**src/rtl/free_list_pkg.sv**
```systemverilog
// Shared sizing constants and pointer types for the rename-stage free list.
package free_list_pkg;

  localparam int unsigned PREG_NUMBER    = 64;
  localparam int unsigned ARCHREG_NUMBER = 32;
  localparam int unsigned FL_SIZE        = PREG_NUMBER - ARCHREG_NUMBER;

  localparam int unsigned PREG_W   = $clog2(PREG_NUMBER);
  localparam int unsigned FL_IDX_W = $clog2(FL_SIZE);
  localparam int unsigned FL_PTR_W = FL_IDX_W + 1;

  typedef logic [FL_PTR_W-1:0] FL_PTR;
  typedef logic [FL_IDX_W-1:0] fl_idx_t;
  typedef logic [PREG_W-1:0]   preg_t;

  localparam FL_PTR FlFull = FL_PTR'(FL_SIZE);

  function automatic FL_PTR pop2(input logic [1:0] v);
    return FL_PTR'(v[0]) + FL_PTR'(v[1]);
  endfunction

endpackage

```
**src/rtl/free_list.sv**
```systemverilog
// Two-wide physical-register free list with single-cycle branch rewind to the arch head.
// Optional overflow/underflow checking is built when FREELIST_CHECK_EN is defined.
module free_list
  import free_list_pkg::*;
(
  input  logic                   clk,
  input  logic                   reset_n,
  input  logic [1:0]             dispatch_en_i,
  output logic [1:0][PREG_W-1:0] free_reg_o,
  output logic [1:0]             alloc_grant_o,
  output logic [FL_PTR_W-1:0]    free_cnt_o,
  input  logic [1:0]             retire_en_i,
  input  logic [1:0][PREG_W-1:0] T_old_i,
  input  logic [1:0]             branch_recover_i,
  output logic                   error_o
);

  preg_t   entries_q [FL_SIZE];
  FL_PTR   head_q, head_d;
  FL_PTR   tail_q, tail_d;
  FL_PTR   arch_head_q, arch_head_d;
  FL_PTR   cnt;
  logic    recover;
  logic [1:0] grant;
  logic [1:0] push_ok;
  fl_idx_t head_idx, widx0, widx1;

  logic unused_recover_hi;
  assign unused_recover_hi = branch_recover_i[1];

  assign cnt     = tail_q - head_q;
  assign recover = branch_recover_i[0];

  // Grants use the registered count; same-cycle returns are not bypassed.
  always_comb begin
    grant    = 2'b00;
    grant[0] = reset_n && !recover && dispatch_en_i[0] && (cnt >= FL_PTR'(1));
    grant[1] = grant[0] && dispatch_en_i[1] && (cnt >= FL_PTR'(2));
  end

  assign alloc_grant_o = grant;
  assign free_cnt_o    = cnt;

  assign head_idx      = head_q[FL_IDX_W-1:0];
  assign free_reg_o[0] = entries_q[head_idx];
  assign free_reg_o[1] = entries_q[head_idx + fl_idx_t'(1)];

`ifdef FREELIST_CHECK_EN
  FL_PTR occ0, occ1;
  logic  error_q, error_d;

  // Occupancy excludes slots vacated by this cycle's pops, so a full-rate
  // pop/push pair on a full list is not mistaken for overflow.
  always_comb begin
    occ0       = cnt - pop2(grant);
    push_ok    = 2'b00;
    push_ok[0] = retire_en_i[0] && (occ0 != FlFull);
    occ1       = occ0 + FL_PTR'(push_ok[0]);
    push_ok[1] = retire_en_i[1] && (occ1 != FlFull);
    error_d    = error_q
               | (|(retire_en_i & ~push_ok))
               | (!recover && ((dispatch_en_i[0] && !grant[0]) ||
                               (dispatch_en_i[1] && !grant[1])));
  end

  always_ff @(posedge clk) begin
    if (!reset_n) begin
      error_q <= 1'b0;
    end else begin
      error_q <= error_d;
    end
  end

  assign error_o = error_q;
`else
  assign push_ok = retire_en_i;
  assign error_o = 1'b0;
`endif

  always_comb begin
    widx0       = tail_q[FL_IDX_W-1:0];
    widx1       = widx0 + fl_idx_t'(push_ok[0]);
    tail_d      = tail_q + pop2(push_ok);
    arch_head_d = arch_head_q + pop2(retire_en_i);
    // Retirements of the recovery cycle land first, then head snaps to them.
    head_d      = recover ? arch_head_d : head_q + pop2(grant);
  end

  always_ff @(posedge clk) begin
    if (!reset_n) begin
      for (int i = 0; i < FL_SIZE; i++) begin
        entries_q[i] <= preg_t'(ARCHREG_NUMBER + i);
      end
      head_q      <= '0;
      arch_head_q <= '0;
      tail_q      <= FlFull;
    end else begin
      if (push_ok[0]) entries_q[widx0] <= T_old_i[0];
      if (push_ok[1]) entries_q[widx1] <= T_old_i[1];
      head_q      <= head_d;
      arch_head_q <= arch_head_d;
      tail_q      <= tail_d;
    end
  end

endmodule

```
**config.mk**
```make
export PLATFORM = asap7
export DESIGN_NAME = free_list
export DESIGN_NICKNAME = d
export VERILOG_FILES = /design/src/rtl/free_list_pkg.sv /design/src/rtl/free_list.sv
export SDC_FILE = /design/constraint.sdc
export NUM_CORES = 1
export LEC_CHECK = 0
export BUFFER_PORTS_ARGS = -buffer_cell BUFx2_ASAP7_75t_R
export CAP_MARGIN = 20
export CORE_AREA = 0.8 0.8 30.7 16
export CORNER = TC
export DETAILED_ROUTE_END_ITERATION = 10
export DIE_AREA = 0 0 31.5 16.8
export PLACE_DENSITY = 0.6
export SYNTH_ARGS = -nofsm -noshare
export SYNTH_HDL_FRONTEND = slang
export SYNTH_SLANG_ARGS = --single-unit
```
**constraint.sdc**
```tcl
# times in ps, capacitances in fF
create_clock -name clk -period 530 [get_ports clk]
set_input_delay 26.5 -clock clk [delete_from_list [all_inputs] [get_ports clk]]
set_output_delay 26.5 -clock clk [all_outputs]
set_load 10 [all_outputs]
```
* Yosys cells after proc, flatten, opt, wreduce, memory -nomap -nowiden
Memories as Yosys holds them, arrays and structs flattened. A register that Yosys moved wholly into a read port is not among the register bits. Index checks and enable logic that the tools add are counted.
Word-level totals: output and inout bits 21, flip-flop bits (word level) 18, RAM bits 192, bits of input ports 20, memories kept 1
Memory list:
- entries_q | depth 32, width 6, rd ports 2, clocked after Yosys merged registers in 1, write ports 32, RTL line free_list.sv:18 | preg_t entries_q [FL_SIZE];
Cells by class: magnitude comparators 2, mux-type cells 15, $add $sub $neg 8, reduce and logical (&&, ||, !) cells 8
Operators with widths (count):
- 6-bit 2-to-1 mux | 3
- 5-bit 2-to-1 mux | 3
- 6-bit by 2-bit adder with 6-bit output | 2
- 6-bit OR reduction | 2
- 1-bit 2-to-1 mux | 9
- 6-bit adder | 1
- 6-bit by 1-bit greater-or-equal comparator with 1-bit output (second input constant) | 1
- 6-bit by 2-bit greater-or-equal comparator with 1-bit output (second input constant) | 1
- 6-bit subtractor | 1
- 5-bit by 1-bit adder with 5-bit output | 1
- 5-bit by 1-bit adder with 5-bit output (second input constant) | 1
- 1-bit logical AND | 5
- 1-bit by 1-bit adder with 2-bit output | 2
- 1-bit logical NOT | 1

* Longest topological paths before layout
Gate-level depths: netlist (run 1).
depth in word-level cells 10, mapped depth 13, gate-level depth less buffers 10

* Least setup slack after synthesis (run 1)
No wires, ideal clock.
path kind reg-to-reg, start point reg head_q[0], end point reg head_q[1], setup time 6.8 ps, arrival 505.2 ps, cell stages (with the launch flop) 14, path slack 18.0 ps, period minus slack after synthesis 512.0 ps, cells stage by stage DFFHQNx1 -> INVx1 -> BUFx2 -> BUFx2 -> NAND2x1 -> FAx1 -> XNOR2x2 -> XNOR2x2 -> AO21x1 -> OR4x1 -> OA211x2 -> BUFx6f -> OA211x2 -> OA211x2
Between the ends: longest elaborated chain between the ends 8, elaborated cells on any way between the ends 9, classes of those cells 3 x add/sub; 2 x order compare; 1 x mux; 3 x reduce/logical
Ends and longest elaborated chain:
- from (decl) | RTL line free_list.sv:19 | FL_PTR head_q, head_d;
- from (signal assigned) | RTL line free_list.sv:94 | head_q <= '0;
- from (signal assigned) | RTL line free_list.sv:100 | head_q <= head_d;
- 6-bit subtractor (*) | RTL line free_list.sv:31 | assign cnt = tail_q - head_q;
- net free_cnt_o[2] | RTL line free_list.sv:11 | output logic [FL_PTR_W-1:0] free_cnt_o,
- 6-bit by 1-bit greater-or-equal comparator with 1-bit output (*) | RTL line free_list.sv:37 | grant[0] = reset_n && !recover && dispatch_en_i[0] && (cnt >= FL_PTR'(1));
- 1-bit logical AND (*) | RTL line free_list.sv:37
- net alloc_grant_o[0] | RTL line free_list.sv:10 | output logic [1:0] alloc_grant_o,
- 1-bit logical AND (2 in series) | RTL line free_list.sv:38 | grant[1] = grant[0] && dispatch_en_i[1] && (cnt >= FL_PTR'(2));
- 1-bit by 1-bit adder with 2-bit output (*) | RTL line free_list_pkg.sv:19 | return FL_PTR'(v[0]) + FL_PTR'(v[1]);
- 6-bit by 2-bit adder with 6-bit output (*) | RTL line free_list.sv:86 | head_d = recover ? arch_head_d : head_q + pop2(grant);
- 6-bit 2-to-1 mux (*) | RTL line free_list.sv:86
Mark *: on every way through the listed nets, which the timed path passes. The rest lies on a longest branch. A chain may end at the register's enable or synchronous reset.

==> results of run 1 <==
[path summary, 6_finish.rpt]
kind / cells after the start / slack (ps) / to / start
max: 10 / 2 / free_reg_o[9] / head_q[1]
min: 4 / 2 / arch_head_q[0] / retire_en_i[1]
max reg2reg: 11 / 81 / head_q[2] / head_q[4]
min reg2reg: 2 / 69 / arch_head_q[2] / arch_head_q[1]
[critical path: stages (launching register included)]
cell	delay, ps
DFFHQNx3	74
BUFx3	31
BUFx6f	27
NAND2x1	77
OA22x2	44
AND3x1	27
OR3x1	21
NAND2x1	11
OR3x1	30
OA21x2	19
BUFx2	36
[cell families after synthesis]
logic type      Yosys count
other cells               1
fa+ha+maj                 5
compound gates          527
buf+inv                 375
flops                   210
xor+xnor                 21
simple gates            463
[area by class of cell]
type                    instances  share of cell area [%]
multi-input cells            1016                    57.2
inverters                     232                    5.05
tie cells                       1                  0.0213
clock inverters                 4                   0.348
repair buffers                 82                    3.43
clock buffers                  18                    2.02
well taps                     141                    2.00
flip-flops and latches        210                    29.9
[cell usage after synthesis, drive strengths merged (35+ instances only)]
master	n	area, µm²
AO222	76	13.3
AND2	64	5.60
OA222	120	21.0
AND3	68	5.95
INV	232	10.3
OR3	100	8.75
NAND2	155	13.6
DFFHQN	210	61.2
OA211	141	16.4
BUF	143	10.6
AO21	98	8.57
NOR2	35	3.06
[flip-flops by register name (all words and copies together), names as in the netlist]
name,cells
arch_head_q,6
tail_q,6
entries_q,192
head_q,6
[per-layer routing]
metal  up-vias  routed length [µm]
M7           -                   0
M6           0                  63
M5          31                  93
M4         167                1700
M3        2060                2560
M2        9725                2870
M1        5881                   -
[power by group through the flow]
stage,sequential [W],clock (W),combinational (W)
finish,0.000498,0.000350,0.000477
CTS,0.000499,0.000347,0.000465
detailed placement,0.000517,0,0.000457
global placement,0.000517,0,0.000457
floorplan,0.000512,0,0.000384
global route,0.000498,0.000360,0.000486
[metrics by stage]
step | instances | util, % | cell area [µm²]
after floorplan | 1602 | - | 199
after global placement | 1666 | 44.0 | 199
after detailed placement | 1666 | 44.0 | 199
after CTS | 1700 | 45.3 | 205
after global routing | 1704 | 45.4 | 205
final | 1704 | 45.4 | 205
[timing repair]
| item | 4_1_cts | 5_1_grt |
|---|---|---|
| pin swaps | 0 | 1 |
| resized for setup | 2 | 3 |
| hold buffers | 9 | 0 |
| setup buffers | 3 | 4 |
| endpoints found under the hold margin | 7 | 0 |
| setup endpoints to repair | 5 | 5 |
==> impl_summary.log, run 1 <==
[metrics] number of cells produced by synthesis: 1602
[metrics] total number of placement rows: 56
[metrics] part of the Yosys area used for sequential elements: 30.7%
[metrics] Final Max Slew Viols: 0
[metrics] antenna cells: 0
[metrics] total wirelength of the detailed-routed design: 7.28 mm
[metrics] CTS tree: done
[metrics] routed len/inst: 4.27 µm
[metrics] Vias: 17.9k
[metrics] number of sinks handled by clock tree synthesis: 210
[metrics] Final Cycle Share: 99.6%
[metrics] final setup margin: 2.09 ps
[metrics] most used routing layer in global routing: M2
[metrics] critical path type: reg -> out
[metrics] Post-synth top flop: DFFHQNx1
[metrics] number of distinct library cell variants in the gate-level netlist after synthesis: 42
[metrics] Compound-Gate Fraction of Synth Area: 35.8%
[metrics] Leakage: 194 nW
[metrics] final-layout fill cell count: 2271
[metrics] Worst-Margin Slew: 192 ps
[metrics] worst max-slew margin expressed relative to the limit: 40.0%
[metrics] clock group share of total power: 26.4%
[metrics] via count of the first global-routing pass: 13.9k
[metrics] register cell area after layout: 61.3 µm²
[metrics] Synthesis Warnings: 1
[metrics] half-perimeter wire length after placement: 5.05 mm
[metrics] root buffer cell: BUFx8
[metrics] number of H-tree levels: 1
[metrics] DR iter-0 viols: 597
[metrics] most common cell after layout, fill and taps aside: INVx1
[metrics] Tightest Hold Check Type: in -> reg
[metrics] internal power: 0.000842 W
[metrics] M2 Track Usage GR: 41.8%
[metrics] router iterations before antenna repair: 7
[metrics] share of synthesized flip-flops with an asynchronous set or reset: 0%
[metrics] area grow syn2layout: 2.84%
[metrics] die height: 16.8 µm
[metrics] highest fanout seen on the critical path: 41
[metrics] Detail Route Antenna Nets: 0
[metrics] tightest hold margin: 2.42 ps
[metrics] M3 routing resource usage after global routing: 22.9%
[metrics] Core ar.: 452 µm²
[metrics] power consumption: 0.00132 W
[metrics] clock period minus worst slack: 528 ps
[metrics] FF+latch count, synth: 210
[metrics] max capacitance violation total: 0
[metrics] clock insertion delay at the later pin of the skew report: 85 ps
[metrics] power density of the placed cells: 6460 nW/µm²
[metrics] unrepaired setup endpoints after global routing: false
[metrics] sequential fraction of design power: 37.6%
[metrics] Achievable Freq: 1890 MHz
[metrics] global-route total usage across every layer: 15.9%
[metrics] maximum buffer depth of the clock tree: 3
[metrics] sw power: 0.000482 W
[metrics] Die Wd: 31.5 µm
[metrics] M4 GRT Util: 12.6%
[metrics] combinational family with the most area after synthesis: compound AO/OA/AOI/OAI gates
[metrics] clock-pin slew on the worst setup and hold paths: 18 ps
[metrics] VDD IR max: 0.00254 V
[metrics] setup slack at placement: 79.1 ps
[metrics] effective utilization at floorplan: 44.2%
[metrics] adder-cell area share of the yosys netlist: 0.439%
[metrics] area taken by multi-input logic gates: 117 µm²
[metrics] Congestion Overflow GR: 0
[metrics] switching portion of total power: 36.4%
[metrics] Combinational Power Share: 36.0%
[metrics] most frequent cells in the layout: 225 x INVx1, 206 x DFFHQNx1, 153 x NAND2x1
[metrics] summed negative setup slack over all endpoints: 0 ps
[metrics] startpoint class of the critical path: register
[metrics] final count of hold timing violations: 0
[metrics] number of vias per cell after detailed routing: 10.5
[metrics] number of buffers added by the clock tree synthesis step: 13
[metrics] critical path required time: 503 ps
[metrics] synthesized netlist net count: 1625
[metrics] crit path capture type: output pin
[metrics] share of layout cells above drive strength 1: 37.7%
[metrics] Final Setup Violations: 0
[metrics] count of nets after finishing: 1579
[metrics] worst path arrival time: 501 ps
[metrics] average footprint of a synthesized cell: 0.124 µm²
[metrics] synthesized-area fraction occupied by xor and xnor cells: 1.69%
[metrics] synthesized area: 199 µm²
[metrics] gp weighted congestion: 0.691
[metrics] first-pass GRT wire length: 9.86 mm
[metrics] DRC violations left: 0
[metrics] number of top-level pins: 41
[metrics] result of the run: finished, final reports clean
[metrics] post-synthesis simple-gate area fraction: 20.9%
[metrics] maximum number of pins on one net before global-route repair: 106
[metrics] area of the die: 529 µm²
[metrics] final clock skew: 7.48 ps
[metrics] number of buffer cells added on primary ports: 38
Note: power is estimated with default switching activity, not from simulation.
==> run 2, diff against run 1 <==
CORE_AREA = 0.8 0.8 22 22.2   (was 0.8 0.8 30.7 16)
DIE_AREA = 0 0 22.8 23   (was 0 0 31.5 16.8)
==> impl_summary.log, run 2 (synthesis gave the netlist of run 1 again) <==
[metrics] result of the run: finished with violations
[metrics] violated checks: negative setup slack
[metrics] clock period minus worst slack: 531 ps
[metrics] startpoint of the most critical hold path: retire_en_i[1]
[metrics] internal power: 0.000887 W
[metrics] DRC violations left: 0
[metrics] count of nets after finishing: 1578
[metrics] Combinational Power Share: 34.4%
[metrics] max FFs per register: 192
[metrics] Core Util, Final: 45.7%
[metrics] Die Wd: 22.8 µm
[metrics] count of buffer and inverter cells on the critical path: 2
[metrics] crit path cell chain: BUFx6f -> OA211x2 -> OR3x1 -> AND3x1 -> AO21x1 -> AO222x2 -> BUFx2
[metrics] Leakage: 196 nW
[metrics] clock group share of total power: 28.9%
[metrics] VDD IR max: 0.00384 V
[metrics] highest fanout seen on the critical path: 62
[metrics] finished layout cell area: 206 µm²
[metrics] maximum number of pins on one net before global-route repair: 82
[metrics] register cell area after layout: 61.3 µm²
[metrics] final-layout fill cell count: 2320
[metrics] final clock skew: 7.12 ps
[metrics] CTS tree: done
[metrics] sink of the worst hold path: arch_head_q[0]
[metrics] unrepaired setup endpoints after global routing: false
[metrics] Final Setup Violations: 1
[metrics] share of layout cells above drive strength 1: 37.8%
[metrics] critical path depth: 7
[metrics] area grow syn2layout: 3.56%
[metrics] maximum buffer depth of the clock tree: 3
[metrics] total wirelength of the detailed-routed design: 6.59 mm
[metrics] critical path required time: 503 ps
[metrics] total number of placement rows: 79
[metrics] number of buffers added by the clock tree synthesis step: 15
[metrics] power density of the placed cells: 6630 nW/µm²
[metrics] area of the die: 524 µm²
[metrics] Congestion Overflow GR: 0
[metrics] number of sinks handled by clock tree synthesis: 210
[metrics] worst path arrival time: 504 ps
[metrics] root buffer cell: BUFx8
[metrics] crit path capture type: output pin
[metrics] Final Cycle Share: 100%
[metrics] most common cell after layout, fill and taps aside: INVx1
[metrics] Achievable Freq: 1880 MHz
[metrics] Final Max Slew Viols: 0
[metrics] startpoint class of the critical path: register
[metrics] switching portion of total power: 35.2%
[metrics] kind of cell adding the most delay to the critical path: compound AO/OA/AOI/OAI gates
[metrics] largest incremental delay on the critical path: 96 ps
[metrics] number of vias per cell after detailed routing: 9.93
[metrics] start of the worst register-to-register path: head_q[1]
[metrics] Core ar.: 452 µm²
[metrics] depth of the worst hold-timing path: 4
[metrics] critical path type: reg -> out
[metrics] R2R Path End: head_q[2]
[metrics] area taken by multi-input logic gates: 117 µm²
[metrics] DR iter-0 viols: 626
[metrics] via count of the first global-routing pass: 14.3k
[metrics] gp weighted congestion: 0.612
[metrics] antenna cells: 0
[metrics] global-route total usage across every layer: 14.4%
[metrics] worst max-slew margin expressed relative to the limit: 44.6%
[metrics] number of H-tree levels: 1
[metrics] depth of the worst register-to-register path: 10
[metrics] number of top-level pins: 41
[metrics] sequential fraction of design power: 36.6%
[metrics] die height: 23 µm
[metrics] effective utilization at floorplan: 44.2%
[metrics] most frequent cells in the layout: 224 x INVx1, 206 x DFFHQNx1, 153 x NAND2x1
[metrics] final setup margin: -0.953 ps
[metrics] clock-pin slew on the worst setup and hold paths: 16 ps
[metrics] register name with the most flops: entries_q
[metrics] final count of hold timing violations: 0
[metrics] first-pass GRT wire length: 9.23 mm
[metrics] cell total after placement: 1685
[metrics] router iterations before antenna repair: 6
[metrics] Worst-Margin Slew: 177 ps
[metrics] Tightest Hold Check Type: in -> reg
[metrics] half-perimeter wire length after placement: 4.36 mm
[metrics] max capacitance violation total: 0
[metrics] Detail Route Antenna Nets: 0
[metrics] reg-to-reg slack, setup: 93 ps
[metrics] Vias: 17.1k
[metrics] number of non-filler instances in the completed layout: 1720
[metrics] routed len/inst: 3.83 µm
[metrics] number of buffer cells added on primary ports: 38
[metrics] cell with the largest stage delay on the worst path: DFFHQNx3
[metrics] sw power: 0.000481 W
[metrics] cell area after placement: 200 µm²
[metrics] clock insertion delay at the later pin of the skew report: 86 ps
## run 2: changes by cell type in the layout (fill, tap and decap cells not counted), sizes merged
cell / delta
CKINVDC: -1
INV: -1
BUF: +1
## run 2: final cells by class
type	instances	share of cell area [%]
Inverter	232	5.02
Clock inverter	2	0.177
Clock buffer	22	2.56
Multi-Input combinational cell	1016	56.9
Timing Repair Buffer	79	3.45
Tie cell	1	0.0212
Tap cell	158	2.23
Sequential cell	210	29.7
## run 2: stage by stage
stage          worst slack [ps]  power, W  hold slack (ps)  setup TNS, ps
2_1_floorplan              18.0  0.000896             33.4              0
3_3_place_gp               80.0  0.000973             55.3              0
3_5_place_dp               77.5  0.000974             55.1              0
4_1_cts                    1.47   0.00136             3.19              0
5_1_grt                   0.855   0.00139             3.80              0
6_report                 -0.953   0.00137             6.54         -0.953
## run 2: power groups by stage
stage | clock, W | sequential, W | combinational [W]
after floorplan | 0 | 0.000512 | 0.000384
after global placement | 0 | 0.000517 | 0.000457
after detailed placement | 0 | 0.000517 | 0.000457
after CTS | 0.000395 | 0.000502 | 0.000460
after global routing | 0.000409 | 0.000501 | 0.000482
final | 0.000396 | 0.000501 | 0.000471
## run 2: how the worst max path moves through the flow
stage / start / to / slack (ps)
floorplan: head_q[0] / head_q[1] / 18
global placement: head_q[1] / free_reg_o[8] / 80
detailed placement: head_q[1] / free_reg_o[6] / 77
CTS: head_q[1] / free_reg_o[9] / 1
global route: tail_q[0] / alloc_grant_o[1] / 0.9
finish: head_q[1] / free_reg_o[4] / -1
## run 2: repair_timing
action / in CTS / in global routing
cloned: 0 / 0
hold endpoints to repair: 6 / 0
hold buffers: 7 / 0
gates resized for setup: 1 / 8
setup buffers: 0 / 4
endpoints found under the setup margin: 3 / 8
## run 2: worst reg2reg max path, stage by stage, from the launching register on
cell	delay (ps)
DFFHQNx3	89
INVx3	46
AO222x2	56
AO32x1	29
OA211x2	40
NAND2x2	20
INVx3	11
OA211x2	48
NAND3x1	36
AO32x1	31
BUFx2	18
## run 2: routing by layer
layer | vias up | track usage, % | wire length [µm]
M1 | 5879 | - | -
M2 | 9541 | 35.2 | 2380
M3 | 1544 | 28.8 | 3110
M4 | 118 | 4.29 | 953
M5 | 2 | 1.93 | 143
M6 | 2 | 0 | 0
M7 | - | 0 | 3
==> run 3, diff against run 2 <==
ABC_AREA = 1   (was default)
CORE_AREA = 0.8 0.8 22.1 22.3   (was 0.8 0.8 22 22.2)
DIE_AREA = 0 0 22.9 23.1   (was 0 0 22.8 23)
==> impl_summary.log, run 3 <==
[metrics] startpoint class of the critical path: register
[metrics] internal power: 0.000874 W
[metrics] Post-synth top cells: 214 x INVx1, 210 x DFFHQNx1, 142 x BUFx2
[metrics] most frequent cell after synthesis: INVx1
[metrics] VDD IR max: 0.00392 V
[metrics] DRC violations left: 0
[metrics] final clock skew: 7.80 ps
[metrics] DR iter-0 viols: 504
[metrics] proportion of netlist area held by the largest area contributor: 30.3%
[metrics] power density of the placed cells: 6420 nW/µm²
[metrics] global-route total usage across every layer: 13.8%
[metrics] area of the die: 529 µm²
[metrics] Achievable Freq: 1920 MHz
[metrics] Combinational Power Share: 32.8%
[metrics] Worst-Margin Slew: 206 ps
[metrics] FF+latch count, synth: 210
[metrics] half-perimeter wire length after placement: 4.11 mm
[metrics] number of sinks handled by clock tree synthesis: 210
[metrics] result of the run: finished, final reports clean
[metrics] final setup margin: 8.11 ps
[metrics] share of layout cells above drive strength 1: 22.1%
[metrics] synthesized netlist net count: 1706
[metrics] clock period minus worst slack: 522 ps
[metrics] CTS tree: done
[metrics] Congestion Overflow GR: 0
[metrics] maximum number of pins on one net before global-route repair: 71
[metrics] first-pass GRT wire length: 8.92 mm
[metrics] final count of hold timing violations: 0
[metrics] average footprint of a synthesized cell: 0.120 µm²
[metrics] Tightest Hold Check Type: in -> reg
[metrics] router iterations before antenna repair: 4
[metrics] number of vias per cell after detailed routing: 9.56
[metrics] die height: 23.1 µm
[metrics] number of buffers added by the clock tree synthesis step: 14
[metrics] number of buffer cells added on primary ports: 38
[metrics] Core ar.: 454 µm²
[metrics] routed len/inst: 3.52 µm
[metrics] sequential fraction of design power: 37.1%
[metrics] clock-pin slew on the worst setup and hold paths: 24 ps
[metrics] Die Wd: 22.9 µm
[metrics] final-layout fill cell count: 2339
[metrics] Final Setup Violations: 0
[metrics] root buffer cell: BUFx8
[metrics] most frequent cells in the layout: 212 x INVx1, 208 x DFFHQNx1, 131 x NAND2x1
[metrics] part of the Yosys area used for sequential elements: 30.3%
[metrics] number of cells produced by synthesis: 1683
[metrics] antenna cells: 0
[metrics] maximum buffer depth of the clock tree: 3
[metrics] gp weighted congestion: 0.596
[metrics] cell taking the most area after synthesis: DFFHQNx1
[metrics] clock group share of total power: 30.1%
[metrics] highest fanout seen on the critical path: 48
[metrics] Post-synth top flop: DFFHQNx1
[metrics] total number of placement rows: 79
[metrics] clock insertion delay at the later pin of the skew report: 85 ps
[metrics] number of top-level pins: 41
[metrics] switching portion of total power: 34.7%
[metrics] setup slack at placement: 81.9 ps
[metrics] register name with the most flops: entries_q
[metrics] Final Cycle Share: 98.5%
[metrics] critical path type: reg -> out
[metrics] synthesized area: 202 µm²
[metrics] max capacitance violation total: 0
[metrics] number of distinct library cell variants in the gate-level netlist after synthesis: 39
[metrics] Final Max Slew Viols: 0
[metrics] critical path required time: 503 ps
[metrics] Vias: 17.3k
[metrics] Leakage: 186 nW
[metrics] effective utilization at floorplan: 44.5%
[metrics] max FFs per register: 192
[metrics] sw power: 0.000466 W
[metrics] count of nets after finishing: 1663
[metrics] via count of the first global-routing pass: 14.3k
[metrics] unrepaired setup endpoints after global routing: false
[metrics] Detail Route Antenna Nets: 0
[metrics] crit path capture type: output pin
[metrics] top area cells in the synthesized netlist: DFFHQNx1 30%, AO221x1 8.6%, AOI21x1 7.3%, AO32x1 6.7%, NAND2x1 5.7%
[metrics] worst path arrival time: 495 ps
[metrics] most common cell after layout, fill and taps aside: INVx1
[metrics] number of H-tree levels: 1
[metrics] total wirelength of the detailed-routed design: 6.35 mm
[metrics] area grow syn2layout: 3.28%
[metrics] Synthesis Warnings: 1
[metrics] worst max-slew margin expressed relative to the limit: 35.8%
[metrics] summed negative setup slack over all endpoints: 0 ps
[metrics] share of synthesized flip-flops with an asynchronous set or reset: 0%
[run 3: changes by cell type after synthesis, moves of 10 or more]
cell | previous run | this run
AOI21x1 | 7 | 127
OA222x2 | 120 | 0
AO32x1 | 9 | 116
AO221x1 | 13 | 119
AO222x2 | 76 | 0
NOR2x1 | 35 | 111
OR3x1 | 100 | 30
OA211x2 | 141 | 80
OA21x2 | 24 | 78
NAND2x1 | 154 | 131
OR2x2 | 15 | 0
AND3x1 | 68 | 54
INVx1 | 226 | 214
AO21x1 | 98 | 108
[run 3: logic make-up after synthesis]
| logic type | Yosys count | share of synthesized area (%) |
|---|---|---|
| other | 1 | 0.0216 |
| AOI/OAI and AO/OA | 681 | 39.8 |
| adders and majority gates | 4 | 0.368 |
| and+or+nand+nor | 400 | 17.8 |
| buffers and inverters | 371 | 10.5 |
| DFF | 210 | 30.3 |
| xor gates and xnor gates | 16 | 1.27 |
[run 3: path summary, 6_finish.rpt]
check | start | to | slack [ps] | cells past startpoint
max | head_q[1] | free_reg_o[11] | 8 | 9
min | T_old_i[3] | entries_q[3][3] | 1 | 4
max reg2reg | tail_q[1] | entries_q[29][1] | 73 | 7
min reg2reg | entries_q[15][1] | entries_q[15][1] | 53 | 1
[run 3: area by class of cell]
cell class,count,area [µm²],share of cell area [%]
tap,158,4.61,2.21
clock buffer,20,5.41,2.59
multi-input combinational,1101,120,57.3
sequential,210,61.3,29.3
clock inverter,4,0.394,0.189
inverter,222,9.96,4.77
tie,1,0.0437,0.0210
timing repair buffer,90,7.48,3.58
[run 3: through the flow]
stage,hold WS [ps],cell area [µm²],total power (W),utilization (%),std cells
after global placement,52.8,202,0.000943,44.5,1767
after global routing,0.469,209,0.00136,46.0,1806
final,1.20,209,0.00134,46.0,1806
after floorplan,40.5,202,0.000878,-,1683
after CTS,0.599,208,0.00133,45.9,1804
after detailed placement,53.2,202,0.000944,44.5,1767
[run 3: per-layer routing]
layer	wire length, µm	vias to the layer above	GRT usage (%)
M2	2280	9561	33.0
M7	0	-	0
M4	867	156	3.59
M6	0	0	0
M5	173	2	2.48
M1	-	5968	-
M3	3030	1575	28.0
[run 3: worst max-delay path, cell delays in order, from the launching register on]
cell      delay, ps
DFFHQNx2         82
NOR2x1           32
NOR2x1           20
BUFx4f           47
OA211x2          60
OR3x1            27
OA211x2          37
OA21x2           29
AO21x1           26
BUFx2            37
[run 3: power groups by stage]
| stage | registers, W | logic, W | clock network, W |
|---|---|---|---|
| floorplan | 0.000508 | 0.000370 | 0 |
| global placement | 0.000513 | 0.000429 | 0 |
| detailed placement | 0.000513 | 0.000431 | 0 |
| CTS | 0.000498 | 0.000433 | 0.000403 |
| global route | 0.000497 | 0.000451 | 0.000417 |
| finish | 0.000497 | 0.000440 | 0.000404 |
[run 3: timing repair]
action | in CTS | in global routing
hold buffers | 13 | 1
resized for setup | 1 | 6
setup buffers | 0 | 1
endpoints found under the setup margin | 1 | 10
endpoints found under the hold margin | 23 | 1
